===== src/rtl/dat_read_seq.sv =====
// DAT read sequencer: walks a multi-block read, one rd_start_o per block, gated on buffer room,
// with a per-block data timeout, sticky error aggregation and a registered word path to the buffer.
module dat_read_seq #(
  parameter int MaxBlockBitSize = 12,
  parameter int TimeoutWidth    = 20
) (
  input  logic                       sd_clk_i,
  input  logic                       rst_ni,
  input  logic                       start_i,
  input  logic                       stop_i,
  input  logic [15:0]                block_count_i,
  input  logic [MaxBlockBitSize-1:0] block_size_i,
  input  logic [TimeoutWidth-1:0]    timeout_i,
  input  logic                       buf_ready_i,
  output logic                       rd_start_o,
  output logic [MaxBlockBitSize-1:0] rd_block_size_o,
  output logic                       rd_abort_o,
  input  logic                       rd_data_valid_i,
  input  logic [31:0]                rd_data_i,
  input  logic                       rd_done_i,
  input  logic                       rd_crc_err_i,
  input  logic                       rd_end_bit_err_i,
  output logic                       data_valid_o,
  output logic [31:0]                data_o,
  output logic                       clk_stop_o,
  output logic                       busy_o,
  output logic                       block_done_o,
  output logic                       xfer_done_o,
  output logic                       crc_err_o,
  output logic                       end_bit_err_o,
  output logic                       timeout_err_o,
  output logic [15:0]                blocks_left_o
);

  typedef enum logic [2:0] {
    S_IDLE,
    S_WAIT_BUF,
    S_ARM,
    S_RECV,
    S_DONE
  } state_e;

  state_e                     r_state;
  logic [TimeoutWidth-1:0]    r_tmo;
  logic [TimeoutWidth-1:0]    r_tmo_cnt;
  logic                       r_stop_pend;
  logic [MaxBlockBitSize-1:0] r_blk_size;
  logic [15:0]                r_blocks_left;
  logic                       r_rd_start, r_abort, r_data_valid, r_clk_stop, r_busy;
  logic                       r_block_done, r_xfer_done, r_crc_err, r_eb_err, r_to_err;
  logic [31:0]                r_data;

  logic                    w_stop;
  logic                    w_tmo_hit;
  logic                    w_blk_err;
  logic [15:0]             w_left_dec;
  logic [TimeoutWidth-1:0] w_tmo_eff;

  // A stop arriving in the same cycle as a boundary decision counts as pending.
  assign w_stop     = r_stop_pend | stop_i;
  assign w_tmo_hit  = (r_tmo_cnt == (r_tmo - TimeoutWidth'(1)));
  assign w_blk_err  = rd_crc_err_i | rd_end_bit_err_i;
  assign w_left_dec = (r_blocks_left != 16'd0) ? (r_blocks_left - 16'd1) : 16'd0;
  assign w_tmo_eff  = (timeout_i == '0) ? '1 : timeout_i;

  always_ff @(posedge sd_clk_i) begin
    if (!rst_ni) begin
      r_state       <= S_IDLE;
      r_tmo         <= '0;
      r_tmo_cnt     <= '0;
      r_stop_pend   <= 1'b0;
      r_blk_size    <= '0;
      r_blocks_left <= '0;
      r_rd_start    <= 1'b0;
      r_abort       <= 1'b0;
      r_data_valid  <= 1'b0;
      r_data        <= '0;
      r_clk_stop    <= 1'b0;
      r_busy        <= 1'b0;
      r_block_done  <= 1'b0;
      r_xfer_done   <= 1'b0;
      r_crc_err     <= 1'b0;
      r_eb_err      <= 1'b0;
      r_to_err      <= 1'b0;
    end else begin
      r_rd_start   <= 1'b0;
      r_abort      <= 1'b0;
      r_block_done <= 1'b0;
      r_xfer_done  <= 1'b0;
      r_clk_stop   <= 1'b0;

      // Words are only meaningful while a block is being received.
      r_data_valid <= (r_state == S_RECV) && rd_data_valid_i;
      if ((r_state == S_RECV) && rd_data_valid_i) r_data <= rd_data_i;

      if ((r_state != S_IDLE) && stop_i) r_stop_pend <= 1'b1;

      case (r_state)
        S_IDLE: begin
          r_stop_pend <= 1'b0;
          if (start_i) begin
            r_blk_size    <= block_size_i;
            r_tmo         <= w_tmo_eff;
            r_blocks_left <= block_count_i;
            r_crc_err     <= 1'b0;
            r_eb_err      <= 1'b0;
            r_to_err      <= 1'b0;
            r_busy        <= 1'b1;
            r_state       <= (block_count_i == 16'd0) ? S_DONE : S_WAIT_BUF;
          end
        end
        S_WAIT_BUF: begin
          if (w_stop)           r_state <= S_DONE;
          else if (buf_ready_i) r_state <= S_ARM;
          else                  r_clk_stop <= 1'b1;
        end
        S_ARM: begin
          r_tmo_cnt  <= '0;
          r_rd_start <= 1'b1;
          r_state    <= S_RECV;
        end
        S_RECV: begin
          if (rd_done_i) begin
            if (w_blk_err) begin
              r_crc_err <= r_crc_err | rd_crc_err_i;
              r_eb_err  <= r_eb_err  | rd_end_bit_err_i;
              r_state   <= S_DONE;
            end else begin
              r_block_done  <= 1'b1;
              r_blocks_left <= w_left_dec;
              r_state       <= ((w_left_dec == 16'd0) || w_stop) ? S_DONE : S_WAIT_BUF;
            end
          end else if (w_tmo_hit) begin
            r_to_err <= 1'b1;
            r_abort  <= 1'b1;
            r_state  <= S_DONE;
          end else begin
            r_tmo_cnt <= r_tmo_cnt + TimeoutWidth'(1);
          end
        end
        S_DONE: begin
          r_xfer_done <= 1'b1;
          r_busy      <= 1'b0;
          r_state     <= S_IDLE;
        end
        default: r_state <= S_IDLE;
      endcase
    end
  end

  assign rd_start_o      = r_rd_start;
  assign rd_block_size_o = r_blk_size;
  assign rd_abort_o      = r_abort;
  assign data_valid_o    = r_data_valid;
  assign data_o          = r_data;
  assign clk_stop_o      = r_clk_stop;
  assign busy_o          = r_busy;
  assign block_done_o    = r_block_done;
  assign xfer_done_o     = r_xfer_done;
  assign crc_err_o       = r_crc_err;
  assign end_bit_err_o   = r_eb_err;
  assign timeout_err_o   = r_to_err;
  assign blocks_left_o   = r_blocks_left;

endmodule

===== config.mk =====
export PLATFORM = ihp-sg13g2
export DESIGN_NAME = dat_read_seq
export DESIGN_NICKNAME = d
export VERILOG_FILES = /design/src/rtl/dat_read_seq.sv
export SDC_FILE = /design/constraint.sdc
export NUM_CORES = 1
export LEC_CHECK = 0
export BUFFER_PORTS_ARGS = -buffer_cell sg13g2_buf_2
export CORE_UTILIZATION = 45
export CTS_CLUSTER_SIZE = 6
export DETAILED_ROUTE_END_ITERATION = 16
export PLACE_DENSITY_LB_ADDON = 0.25
export SETUP_SLACK_MARGIN = 0.5
export SLEW_MARGIN = 10
export SYNTH_ARGS = -nofsm -noshare
export SYNTH_HDL_FRONTEND = slang
export SYNTH_SLANG_ARGS = --single-unit

===== constraint.sdc =====
create_clock -name sd_clk_i -period 2.25 [get_ports sd_clk_i]
set_input_delay 0.1125 -clock sd_clk_i [delete_from_list [all_inputs] [get_ports sd_clk_i]]
set_output_delay 0.1125 -clock sd_clk_i [all_outputs]
set_load 0.02 [all_outputs]

Word level (Yosys, flattened, before mapping)
Index checks and enable logic that the tools add are counted.

cells by class
  bitwise operators = 7
  reductions and logical operators = 23
  equal/unequal tests = 14
  multiplexer cells = 35
  add/subtract/negate cells = 3

operators by type and width
  kind                                                                  count
  16-bit two-way mux                                                    4
  20-bit two-way mux                                                    3
  20-bit one-hot mux with 2 select lines                                1
  16-bit zero test                                                      2
  16-bit one-hot mux with 2 select lines                                1
  3-bit two-way mux                                                     8
  20-bit by 1-bit adder with 20-bit output, second input constant       1
  20-bit == test                                                        1
  20-bit zero test                                                      1
  20-bit by 1-bit subtractor with 20-bit output, second input constant  1
  16-bit nonzero test                                                   1
  16-bit by 1-bit subtractor with 16-bit output, second input constant  1
  2-bit inequality test, second input constant                          7
  1-bit two-way mux                                                     13
  3-bit one-hot mux with 4 select lines                                 1
  4-bit AND reduction                                                   3
  3-bit AND reduction                                                   3
  1-bit one-hot mux with 2 select lines                                 4
  3-bit by 2-bit == test with 1-bit output, second input constant       2
  3-bit inequality test, second input constant                          2
  2-bit nonzero test                                                    3
  3-bit OR reduction                                                    2
  1-bit bitwise OR                                                      4
  2-bit AND reduction                                                   2
  other kinds (8)                                                       11

storage, ports and cells
  bits in registers = 114
  output and inout bits = 70

Longest topological paths before layout
Gate-level depths: netlist (run 1).

  depth in word-level cells = 8
  gate-level depth with buffers = 12
  depth with buffers taken out = 8

Worst setup path after synthesis (run 1)
No wires, ideal clock.

  path kind = reg2reg
  start point = register r_tmo[3]
  end point = register r_tmo_cnt[16]
  path slack = 0.536 ns
  cell stages (with the launch flop) = 13
  data required time = 2.131 ns
  arrival = 1.595 ns
  path buffers = 4
  clock period less this slack = 1.714 ns
  setup time = 0.119 ns
  cells stage by stage = dfrbpq_1 > buf_8 > nor4_2 > and4_1 > buf_1 > xnor2_1 > a221oi_1 > or2_1 > or3_1 > buf_4 > buf_16 > nand4_1 > a21o_1

on the way
  longest elaborated chain between the ends = 4

RTL lines
  item                                           line  RTL
  start, declared                                44    logic [TimeoutWidth-1:0] r_tmo;
  start signal, assigned                         103   r_tmo <= w_tmo_eff;
  20-bit by 1-bit subtractor with 20-bit output  61    assign w_tmo_hit = (r_tmo_cnt == (r_tmo - TimeoutWidth'(1)));
  20-bit == test                                 61
  2-bit inequality test (no source line)         -
  3-bit AND reduction (no source line)           -
  end signal, assigned                           138   r_tmo_cnt <= r_tmo_cnt + TimeoutWidth'(1);
  end, declared                                  45    logic [TimeoutWidth-1:0] r_tmo_cnt;

No other way between the ends.
A chain may end at the register's enable or synchronous reset.

Worst setup path after layout (run 1)
  start point = register r_tmo[9]
  end point = register r_tmo_cnt[1]

The elaborated chain is that of the path after synthesis.

==> flow_metrics.tcl, run 1 <==
set metrics [dict create \
    setup_viol 0 \
    drtIter0Drc 382 \
    path_cells "nor4_2, nand3_1, buf_4, or4_1, nand4_1, nand4_1, buf_2, nor3_2, buf_2, buf_8, mux2_1, a21oi_2" \
    power-per-cell-area_mw_per_mm2 379 \
    max_freq_mhz 552 \
    clk_latency_ns 0.37 \
    drv_fanout 1 \
    critical_path.top_delay_family "simple AND/OR/NAND/NOR gates" \
    relSlewSlack 0.878 \
    slowest_delay_ns 0.23 \
    vias_per_cell 5.74 \
    core.rowCount 43 \
    clk_pin_slew_ns 0.02 \
    fin_tns_setup_ns 0 \
    core_area_sq_mm 0.0266 \
    synth_ff_type "dfrbpq_1" \
    area_growth_pct 45.7 \
    grt_usage 0.102 \
    gp_congestion 0.544 \
    io_pins 159 \
    clock_path_buffers 3 \
    synth_cell_types 33 \
    clkSinkCount 114 \
    yosysMostFrequentCell "dfrbpq_1" \
    avgSynthCellArea_sq_um 14.8 \
    portBuffers 158 \
    chipHeight_um 199 \
    outcome "finished, violations left" \
    worstPathMaxFanout 7 \
    rsz0062_at_grt "true" \
    cts_buffers 49 \
    arrival_ns 2.05 \
    grt_pass1_vias 7098 \
    synth_top_area_frac 0.461 \
    worstHoldEndpoint "data_valid_o$_SDFF_PN0_" \
    finalHoldViolations 0 \
    p_leak_nw 691 \
    cp.required_ns 2.49 \
    clockRootBuffer "buf_8" \
    cpMaxStageDelayCell "nor4_2" \
    worst-path-stages 12 \
    max_cap_violations 0 \
    crit_buf_inv 4 \
    syn_inst 818 \
    yosysWarnings 1 \
    hpwl_mm 21.3 \
    critPathLaunchType "flop" \
    firstDrtPassIters 5 \
    antenna_found_initial 0 \
    globalRoute.totalOverflow 0 \
    r2r_start "r_tmo[9]$_SDFFE_PN0P_" \
    hp-class "in -> reg" \
    r2r_slack_ns 0.44 \
    stdcell_area_sq_mm 0.0176 \
    tightest_slew_ns 0.305 \
    fin_ws_ns 0.438 \
    grt_pass1_wl_mm 46.9 \
    drc 0 \
    cts_tree "done" \
    postRouteAntennaNets 0 \
    vias 7249 \
    ir_worst_vdd_mv 12.7 \
    multiInputGateArea_sq_mm 0.00580 \
    min_from "rd_data_valid_i" \
    fin_crit_sh 0.805 \
    place_ws_ns 0.187 \
    routedWlPerCell_um 24.3 \
    die_w_um 199 \
    taps 0 \
    antenna_cells 0 \
    netlist_area_sq_mm 0.0121 \
    h-tree-depth 5 \
    yosysSeqAreaShare 0.461 \
    netlist_top_cells_area "dfrbpq_1 (46%), nand2_1 (6.4%), a21oi_1 (6.3%), o21ai_1 (4.5%), nor4_1 (4.0%)" \
    maxSlewViolCount 0 \
    netlist_top_cells_count "dfrbpq_1 (114), nand2_1 (107), a21oi_1 (84)" \
    postRouteWirelength_mm 30.6 \
    rr_endpoint "r_tmo_cnt[1]$_SDFFE_PN0P_" \
    synth-seq-cells 114 \
    r2r_cells 12 \
    worstHoldPathCells 3 \
    nFillCells 1307 \
    register_area_sq_mm 0.00561 \
    grt_max_degree 17 \
    nNetsFinal 1340 \
    placed_cell_area_sq_mm 0.0142 \
    fin_worst_skew_ns 0.0116 \
    violations "max-fanout violations" \
    die_area_sq_mm 0.0396 \
    end_kind "flop" \
    yosysTopAreaCell "dfrbpq_1" \
    finalCriticalPeriod_ns 1.81 \
    start_util 0.455 \
    drive_above_1_share 0.216 \
    crit_type "reg -> reg" \
]
kinds of logic after synthesis:
logic type                count (synthesis)  share of synthesized area
DFF                                     114                      0.461
and+or+nand+nor                         379                      0.282
AOI/OAI and AO/OA                       184                      0.149
xor gates and xnor gates                 20                     0.0240
other                                     1                   0.000600
muxes                                     5                    0.00750
buffers and inverters                   115                     0.0751
sequential cells by signal (all words and copies together), names as in the netlist:
signal and flops:
rd_abort_o 1, block_done_o 1, blocks_left_o 16, data_valid_o 1, xfer_done_o 1, r_stop_pend 1
r_tmo_cnt 20, data_o 32, end_bit_err_o 1, rd_start_o 1, rd_block_size_o 12, r_state 3
busy_o 1, crc_err_o 1, r_tmo 20, timeout_err_o 1, clk_stop_o 1
area by class of cell:
cell class / instances / share of cell area
multi-input combinational: 588 / 0.329
clock buffer: 49 / 0.0853
timing repair buffer: 340 / 0.203
sequential: 114 / 0.318
clock inverter: 14 / 0.00432
inverter: 44 / 0.0137
tie: 114 / 0.0469
what timing repair did:
item,in CTS,in global routing
gates resized for setup,16,45
setup endpoints to repair,33,40
pin swaps,14,29
setup buffers,20,22
cloned,0,0
hold endpoints to repair,76,0
hold buffers,74,0
where the power goes:
part           internal (mW)  switching, mW  total, mW
registers               2.88         0.0776       2.95
clock network           2.12          0.838       2.96
logic                  0.346          0.420      0.766
total                   5.35           1.33       6.68
routing by layer:
metal / part of all wire / routed length [um] / up-vias / global-route usage
Metal5: 0.00072 / 22 / - / 0
Metal4: 0.057 / 1740 / 2 / 0.00190
Metal3: 0.39 / 11900 / 274 / 0.146
Metal2: 0.55 / 17000 / 3280 / 0.272
Metal1: - / - / 3693 / -
how the worst max path moves through the flow:
stage | startpoint | end
global route | r_tmo[4]$_SDFFE_PN0P_ | r_tmo_cnt[1]$_SDFFE_PN0P_
detailed placement | r_tmo[5]$_SDFFE_PN0P_ | r_tmo_cnt[4]$_SDFFE_PN0P_
floorplan | r_tmo[3]$_SDFFE_PN0P_ | r_tmo_cnt[16]$_SDFFE_PN0P_
global placement | r_tmo[5]$_SDFFE_PN0P_ | r_tmo_cnt[16]$_SDFFE_PN0P_
CTS | r_tmo[1]$_SDFFE_PN0P_ | r_tmo_cnt[4]$_SDFFE_PN0P_
finish | r_tmo[9]$_SDFFE_PN0P_ | r_tmo_cnt[1]$_SDFFE_PN0P_
cell usage in the layout (no fill, tap or decap), types with 13 or more instances in the layout:
cell	count
dlygate4sd3_1	74
nor3_1	17
nand4_1	31
and2_1	17
nand2_1	107
inv_1	57
a22oi_1	19
a21oi_1	79
buf_8	40
tiehi	114
nor4_1	32
dfrbpq_1	102
nor2_1	59
nor4_2	15
buf_1	87
nand2b_1	43
buf_2	170
buf_16	16
nand3_1	13
o21ai_1	60
metrics by stage:
stage,power (mW),std cells,hold WS (ns),utilization
6_report,6.68,1263,0.0301,0.663
5_1_grt,6.91,1263,0.0116,0.663
4_1_cts,6.64,1241,0.00579,0.646
3_5_place_dp,3.56,1084,0.286,0.532
3_3_place_gp,3.56,1084,0.272,0.532
2_1_floorplan,3.36,931,0.173,-
worst register-to-register path: cells and delay by family (launching register included):
family,cells,stage delay (ns)
flip-flops,1,0.20
multiplexers,1,0.16
AO/OA/AOI/OAI,1,0.06
buffers and inverters,4,0.43
AND/OR/NAND/NOR,6,0.83
(Power assumes the default switching activity.)
==> inputs of run 2 (changes only) <==
==> constraint.sdc (replaced) <==
create_clock -name sd_clk_i -period 1.51 [get_ports sd_clk_i]
set_input_delay 0.0755 -clock sd_clk_i [delete_from_list [all_inputs] [get_ports sd_clk_i]]
set_output_delay 0.0755 -clock sd_clk_i [all_outputs]
set_load 0.02 [all_outputs]
==> run 2 against run 1 <==
Critical endpoint is now r_tmo_cnt[4]$_SDFFE_PN0P_; clock-buffer cell count is 1 higher; register-to-register slack got worse by 0.86 ns; sequential share of layout area is 4.3 points lower; critical path type unchanged; critical path depth unchanged; largest cell class unchanged; largest power group unchanged; utilization increased by 10 points; non-clock buffer count grew 125; the flow finishes with violations (max-fanout violations, negative setup slack); cell count rose by 10%; first-iteration DRC count up 74%; sequential cell count is the same; highest routed layer is now Metal4.
==> flow_metrics.tcl, run 2 (synthesized netlist as in run 1, its figures left out) <==
set metrics [dict create \
    path_cells "nor4_2, buf_1, buf_1, nand2_1, or3_1, mux2_1, nand3b_1, nor3_2, buf_8, buf_8, nor4_2, o21ai_1" \
    place_ws_ns -0.279 \
    dp.cells 1182 \
    rsz0062_at_grt "true" \
    hpwl_mm 23.2 \
    ir_worst_vdd_mv 7.83 \
    largest_register_ffs 32 \
    p_leak_nw 604 \
    cts_tree "done" \
    grt_pass1_vias 8052 \
    worstPathMaxFanout 8 \
    grt_usage 0.120 \
    vias_per_cell 5.91 \
    io_pins 159 \
    postRouteAntennaNets 0 \
    firstDrtPassIters 4 \
    crit_type "reg -> reg" \
    core.rowCount 43 \
    max_cap_violations 0 \
    crit_buf_inv 4 \
    drc 0 \
    tightest_slew_ns 0.331 \
    register_area_sq_mm 0.00561 \
    gp_congestion 0.564 \
    clkSinkCount 114 \
    die_w_um 199 \
    nFillCells 1022 \
    fin_ws_ns -0.418 \
    antenna_cells 0 \
    violations "max-fanout violations, negative setup slack" \
    maxSlewViolCount 0 \
    drive_above_1_share 0.323 \
    drv_fanout 1 \
    fin_worst_skew_ns 0.00884 \
    finalHoldViolations 0 \
    power-per-cell-area_mw_per_mm2 521 \
    portBuffers 158 \
    max_freq_mhz 519 \
    wl_metal2_mm 20.6 \
    hp-class "in -> reg" \
    setup_viol 25 \
    clk_pin_slew_ns 0.02 \
    core_area_sq_mm 0.0266 \
    cpMaxStageDelayCell "nor4_2" \
    cts_buffers 49 \
    critPathLaunchType "flop" \
    drtIter0Drc 666 \
    clock_path_buffers 3 \
    cp.required_ns 1.74 \
    taps 0 \
    fin_crit_sh 1.28 \
    arrival_ns 2.16 \
    end_kind "flop" \
    outcome "finished, violations left" \
    nNetsFinal 1465 \
    vias 8204 \
    die_area_sq_mm 0.0396 \
    postRouteWirelength_mm 37.6 \
    wl_metal3_mm 13.9 \
    antenna_found_initial 0 \
    clockRootBuffer "buf_8" \
    slowest_delay_ns 0.26 \
    globalRoute.totalOverflow 0 \
    start_util 0.455 \
    grt_max_degree 17 \
    critical_path.top_delay_family "simple AND/OR/NAND/NOR gates" \
    finalCriticalPeriod_ns 1.93 \
    multiInputGateArea_sq_mm 0.00636 \
    routedWlPerCell_um 27.1 \
    relSlewSlack 0.868 \
    clk_latency_ns 0.37 \
    chipHeight_um 199 \
    total_power_mw 10.6 \
    final_cells 1389 \
    grt_pass1_wl_mm 54.8 \
    h-tree-depth 5 \
    area_growth_pct 68.4 \
    metal4_length_mm 3.07 \
    final_common_cell "buf_2" \
    final_cell_mix "buf_2 (183), buf_1 (152), tiehi (114), dfrbpq_1 (102), dlygate4sd3_1 (79)" \
]
==> run 2: cell count changes in the layout (fill, tap and decap cells not counted), sizes merged <==
cell / previous run / this run
buf: 315 / 436
dlygate4sd3: 74 / 79
==> run 2: metal layers <==
layer   GRT usage  share of wire  vias up
Metal1          -              -     3968
Metal2      0.323           0.55     3801
Metal3      0.163           0.37      435
Metal4     0.0101          0.082        0
Metal5          0              0        -
==> run 2: layout make-up <==
class / instances / area share
clock inverters: 14 / 0.00374
flip-flops and latches: 114 / 0.275
multi-input cells: 588 / 0.312
inverters: 44 / 0.0118
clock buffers: 50 / 0.0742
tie cells: 114 / 0.0406
repair buffers: 465 / 0.282
==> run 2: power breakdown <==
group | total, mW | internal, mW | switching [mW]
clock | 4.47 | 3.17 | 1.30
combinational | 1.76 | 0.876 | 0.886
sequential | 4.37 | 4.29 | 0.0827
==> run 2: worst paths after layout <==
kind                     startpoint                   endpoint  slack (ns)  cells past startpoint
max reg2reg   r_tmo[0]$_SDFFE_PN0P_  r_tmo_cnt[4]$_SDFFE_PN0P_       -0.42                     12
min reg2reg  crc_err_o$_SDFFE_PN0P_     crc_err_o$_SDFFE_PN0P_        0.28                      2
max           r_tmo[0]$_SDFFE_PN0P_  r_tmo_cnt[4]$_SDFFE_PN0P_       -0.42                     12
min                          stop_i   r_stop_pend$_SDFFE_PP0P_        0.02                      3
==> run 2: timing repair <==
item | in CTS | in global routing
setup buffers | 47 | 17
resized for setup | 187 | 74
pin swaps | 112 | 49
hold buffers | 79 | 0
setup endpoints to repair | 110 | 110
hold endpoints to repair | 81 | 0
==> run 2: per-stage QoR <==
stage | hold WS [ns] | utilization | TNS, ns | instance area, sq um
6_report | 0.0239 | 0.766 | -9.31 | 20400
5_1_grt | 0.0286 | 0.766 | -11.90 | 20400
4_1_cts | 0.0108 | 0.742 | -5.18 | 19700
3_5_place_dp | 0.232 | 0.570 | -5.71 | 15200
3_3_place_gp | 0.234 | 0.570 | -3.65 | 15200
2_1_floorplan | 0.136 | - | -3.59 | 13300
==> run 2: worst reg2reg max path, delay by kind of cell (launching register included) <==
kind,cells,stage delay (ns)
DFF,1,0.18
buffers and inverters,4,0.44
AOI/OAI and AO/OA,1,0.11
and+or+nand+nor,6,0.93
muxes,1,0.14
==> inputs of run 3 (changes only) <==
--- a/config.mk
+++ b/config.mk
@@ -6,7 +6,7 @@
 export NUM_CORES = 1
 export LEC_CHECK = 0
 export BUFFER_PORTS_ARGS = -buffer_cell sg13g2_buf_2
-export CORE_UTILIZATION = 45
+export CORE_UTILIZATION = 30
 export CTS_CLUSTER_SIZE = 6
 export DETAILED_ROUTE_END_ITERATION = 16
 export PLACE_DENSITY_LB_ADDON = 0.25
==> run 3 against run 2 <==
First-iteration DRC count decreased by 40%; the run still ends with max-fanout violations, negative setup slack unresolved; highest routed layer unchanged; maximum frequency increased by 6.6%; largest cell class unchanged; clock power about the same; die area increased by 40%.
==> flow_metrics.tcl, run 3 (synthesized netlist as in run 1, its figures left out) <==
set metrics [dict create \
    nNetsFinal 1509 \
    critical_path.top_delay_family "simple AND/OR/NAND/NOR gates" \
    cpMaxStageDelayCell "dfrbpq_2" \
    placed_cell_area_sq_mm 0.0153 \
    gp_congestion 0.555 \
    clk_pin_slew_ns 0.02 \
    hpwl_mm 24.6 \
    relSlewSlack 0.870 \
    rsz0062_at_grt "true" \
    antenna_cells 0 \
    clockRootBuffer "buf_8" \
    arrival_ns 2.07 \
    metal4_length_um 976 \
    grt_pass1_vias 7908 \
    vias 7671 \
    cp.required_ns 1.77 \
    grt_max_degree 17 \
    portBuffers 158 \
    taps 0 \
    fin_worst_skew_ns 0.0233 \
    clk_latency_ns 0.39 \
    max_cap_violations 0 \
    max_freq_mhz 553 \
    stdcell_area_sq_mm 0.0205 \
    clock_path_buffers 3 \
    multiInputGateArea_sq_mm 0.00628 \
    setup_viol 25 \
    postRouteAntennaNets 0 \
    routedWlPerCell_um 23.7 \
    largest_register_ffs 32 \
    power-per-cell-area_mw_per_mm2 514 \
    start_util 0.308 \
    end_kind "flop" \
    finalCriticalPeriod_ns 1.81 \
    drive_above_1_share 0.308 \
    p_leak_nw 1350 \
    firstDrtPassIters 4 \
    drtIter0Drc 399 \
    slowest_delay_ns 0.18 \
    outcome "finished, violations left" \
    fin_crit_sh 1.20 \
    final_cell_mix "buf_2 (195), buf_1 (174), tiehi (114), dfrbpq_1 (107), dlygate4sd3_1 (88)" \
    fin_ws_ns -0.299 \
    finalHoldViolations 0 \
    grt_usage 0.0805 \
    place_ws_ns -0.241 \
    crit_start "r_tmo[2]$_SDFFE_PN0P_" \
    grt_pass1_wl_mm 52.4 \
    h-tree-depth 5 \
    nFillCells 2220 \
    fin_tns_setup_ns -5.92 \
    critPathLaunchType "flop" \
    register_area_sq_mm 0.00560 \
    area_growth_pct 69.5 \
    antenna_found_initial 0 \
    core.rowCount 52 \
    maxSlewViolCount 0 \
    cts_tree "done" \
    io_pins 159 \
    tightest_slew_ns 0.326 \
    chipHeight_um 236 \
    worstPathMaxFanout 6 \
    violations "max-fanout violations, negative setup slack" \
    clkSinkCount 114 \
    globalRoute.totalOverflow 0 \
    crit_buf_inv 5 \
    cts_buffers 49 \
    core_area_sq_mm 0.0393 \
    path_cells "nor4_2, buf_2, nand3_1, buf_4, or4_1, nand4_1, nand4_1, buf_2, nor3_2, buf_8, buf_1, mux2_1, a21oi_2" \
    ir_worst_vdd_mv 32.9 \
    final_common_cell "buf_2" \
    wl_metal3_mm 15.3 \
    r2r_start "r_tmo[2]$_SDFFE_PN0P_" \
    postRouteWirelength_mm 33.9 \
    crit_type "reg -> reg" \
    min_from "rst_ni" \
    drv_fanout 1 \
    vias_per_cell 5.35 \
    drc 0 \
    hp-class "in -> reg" \
    wl_metal2_mm 17.6 \
    die_w_um 236 \
    die_area_sq_mm 0.0556 \
]
run 3: cell types whose count changed in the layout (fill, tap and decap cells not counted), sizes merged:
cell | before | now
dlygate4sd3 | 79 | 88
buf | 436 | 471
run 3: worst paths after layout:
| path | end | slack [ns] | cells after the start |
|---|---|---|---|
| min reg2reg | end_bit_err_o$_SDFFE_PN0P_ | 0.29 | 2 |
| max | r_tmo_cnt[1]$_SDFFE_PN0P_ | -0.30 | 13 |
| min | busy_o$_SDFFE_PN0P_ | 0.07 | 4 |
| max reg2reg | r_tmo_cnt[1]$_SDFFE_PN0P_ | -0.30 | 13 |
run 3: report_power, final:
part           internal [mW]  switching [mW]
registers               4.28          0.0756
logic                  0.900           0.814
clock network           3.17            1.30
total                   8.35            2.19
run 3: what timing repair did:
| item | 4_1_cts | 5_1_grt |
|---|---|---|
| resized for setup | 157 | 71 |
| endpoints found under the setup margin | 108 | 116 |
| pin swaps | 99 | 39 |
| endpoints found under the hold margin | 88 | 5 |
| hold buffers | 84 | 4 |
| setup buffers | 71 | 21 |
run 3: routing by layer:
metal,track usage,vias up,part of all wire
Metal2,0.193,3462,0.52
Metal1,-,4048,-
Metal5,0,-,0
Metal3,0.134,161,0.45
Metal4,0.000547,0,0.029
run 3: worst min-delay path, cell delays in order:
cell and delay (ns):
buf_2 0.08, buf_1 0.16, nand2_1 0.06, nor2_1 0.03
run 3: per-stage QoR:
step | power (mW) | std cells | hold slack [ns] | util
2_1_floorplan | 5.06 | 931 | 0.136 | -
3_3_place_gp | 5.48 | 1189 | 0.229 | 0.388
3_5_place_dp | 5.48 | 1189 | 0.228 | 0.388
4_1_cts | 10.4 | 1408 | 0.00201 | 0.504
5_1_grt | 10.9 | 1433 | 0.0433 | 0.522
6_report | 10.5 | 1433 | 0.0721 | 0.522
run 3: cell type report:
class / instances / share of cell area
clock buffer: 50 / 0.0737
clock inverter: 14 / 0.00371
inverter: 44 / 0.0117
multi-input combinational: 588 / 0.306
sequential: 114 / 0.273
tie: 114 / 0.0403
timing repair buffer: 509 / 0.292
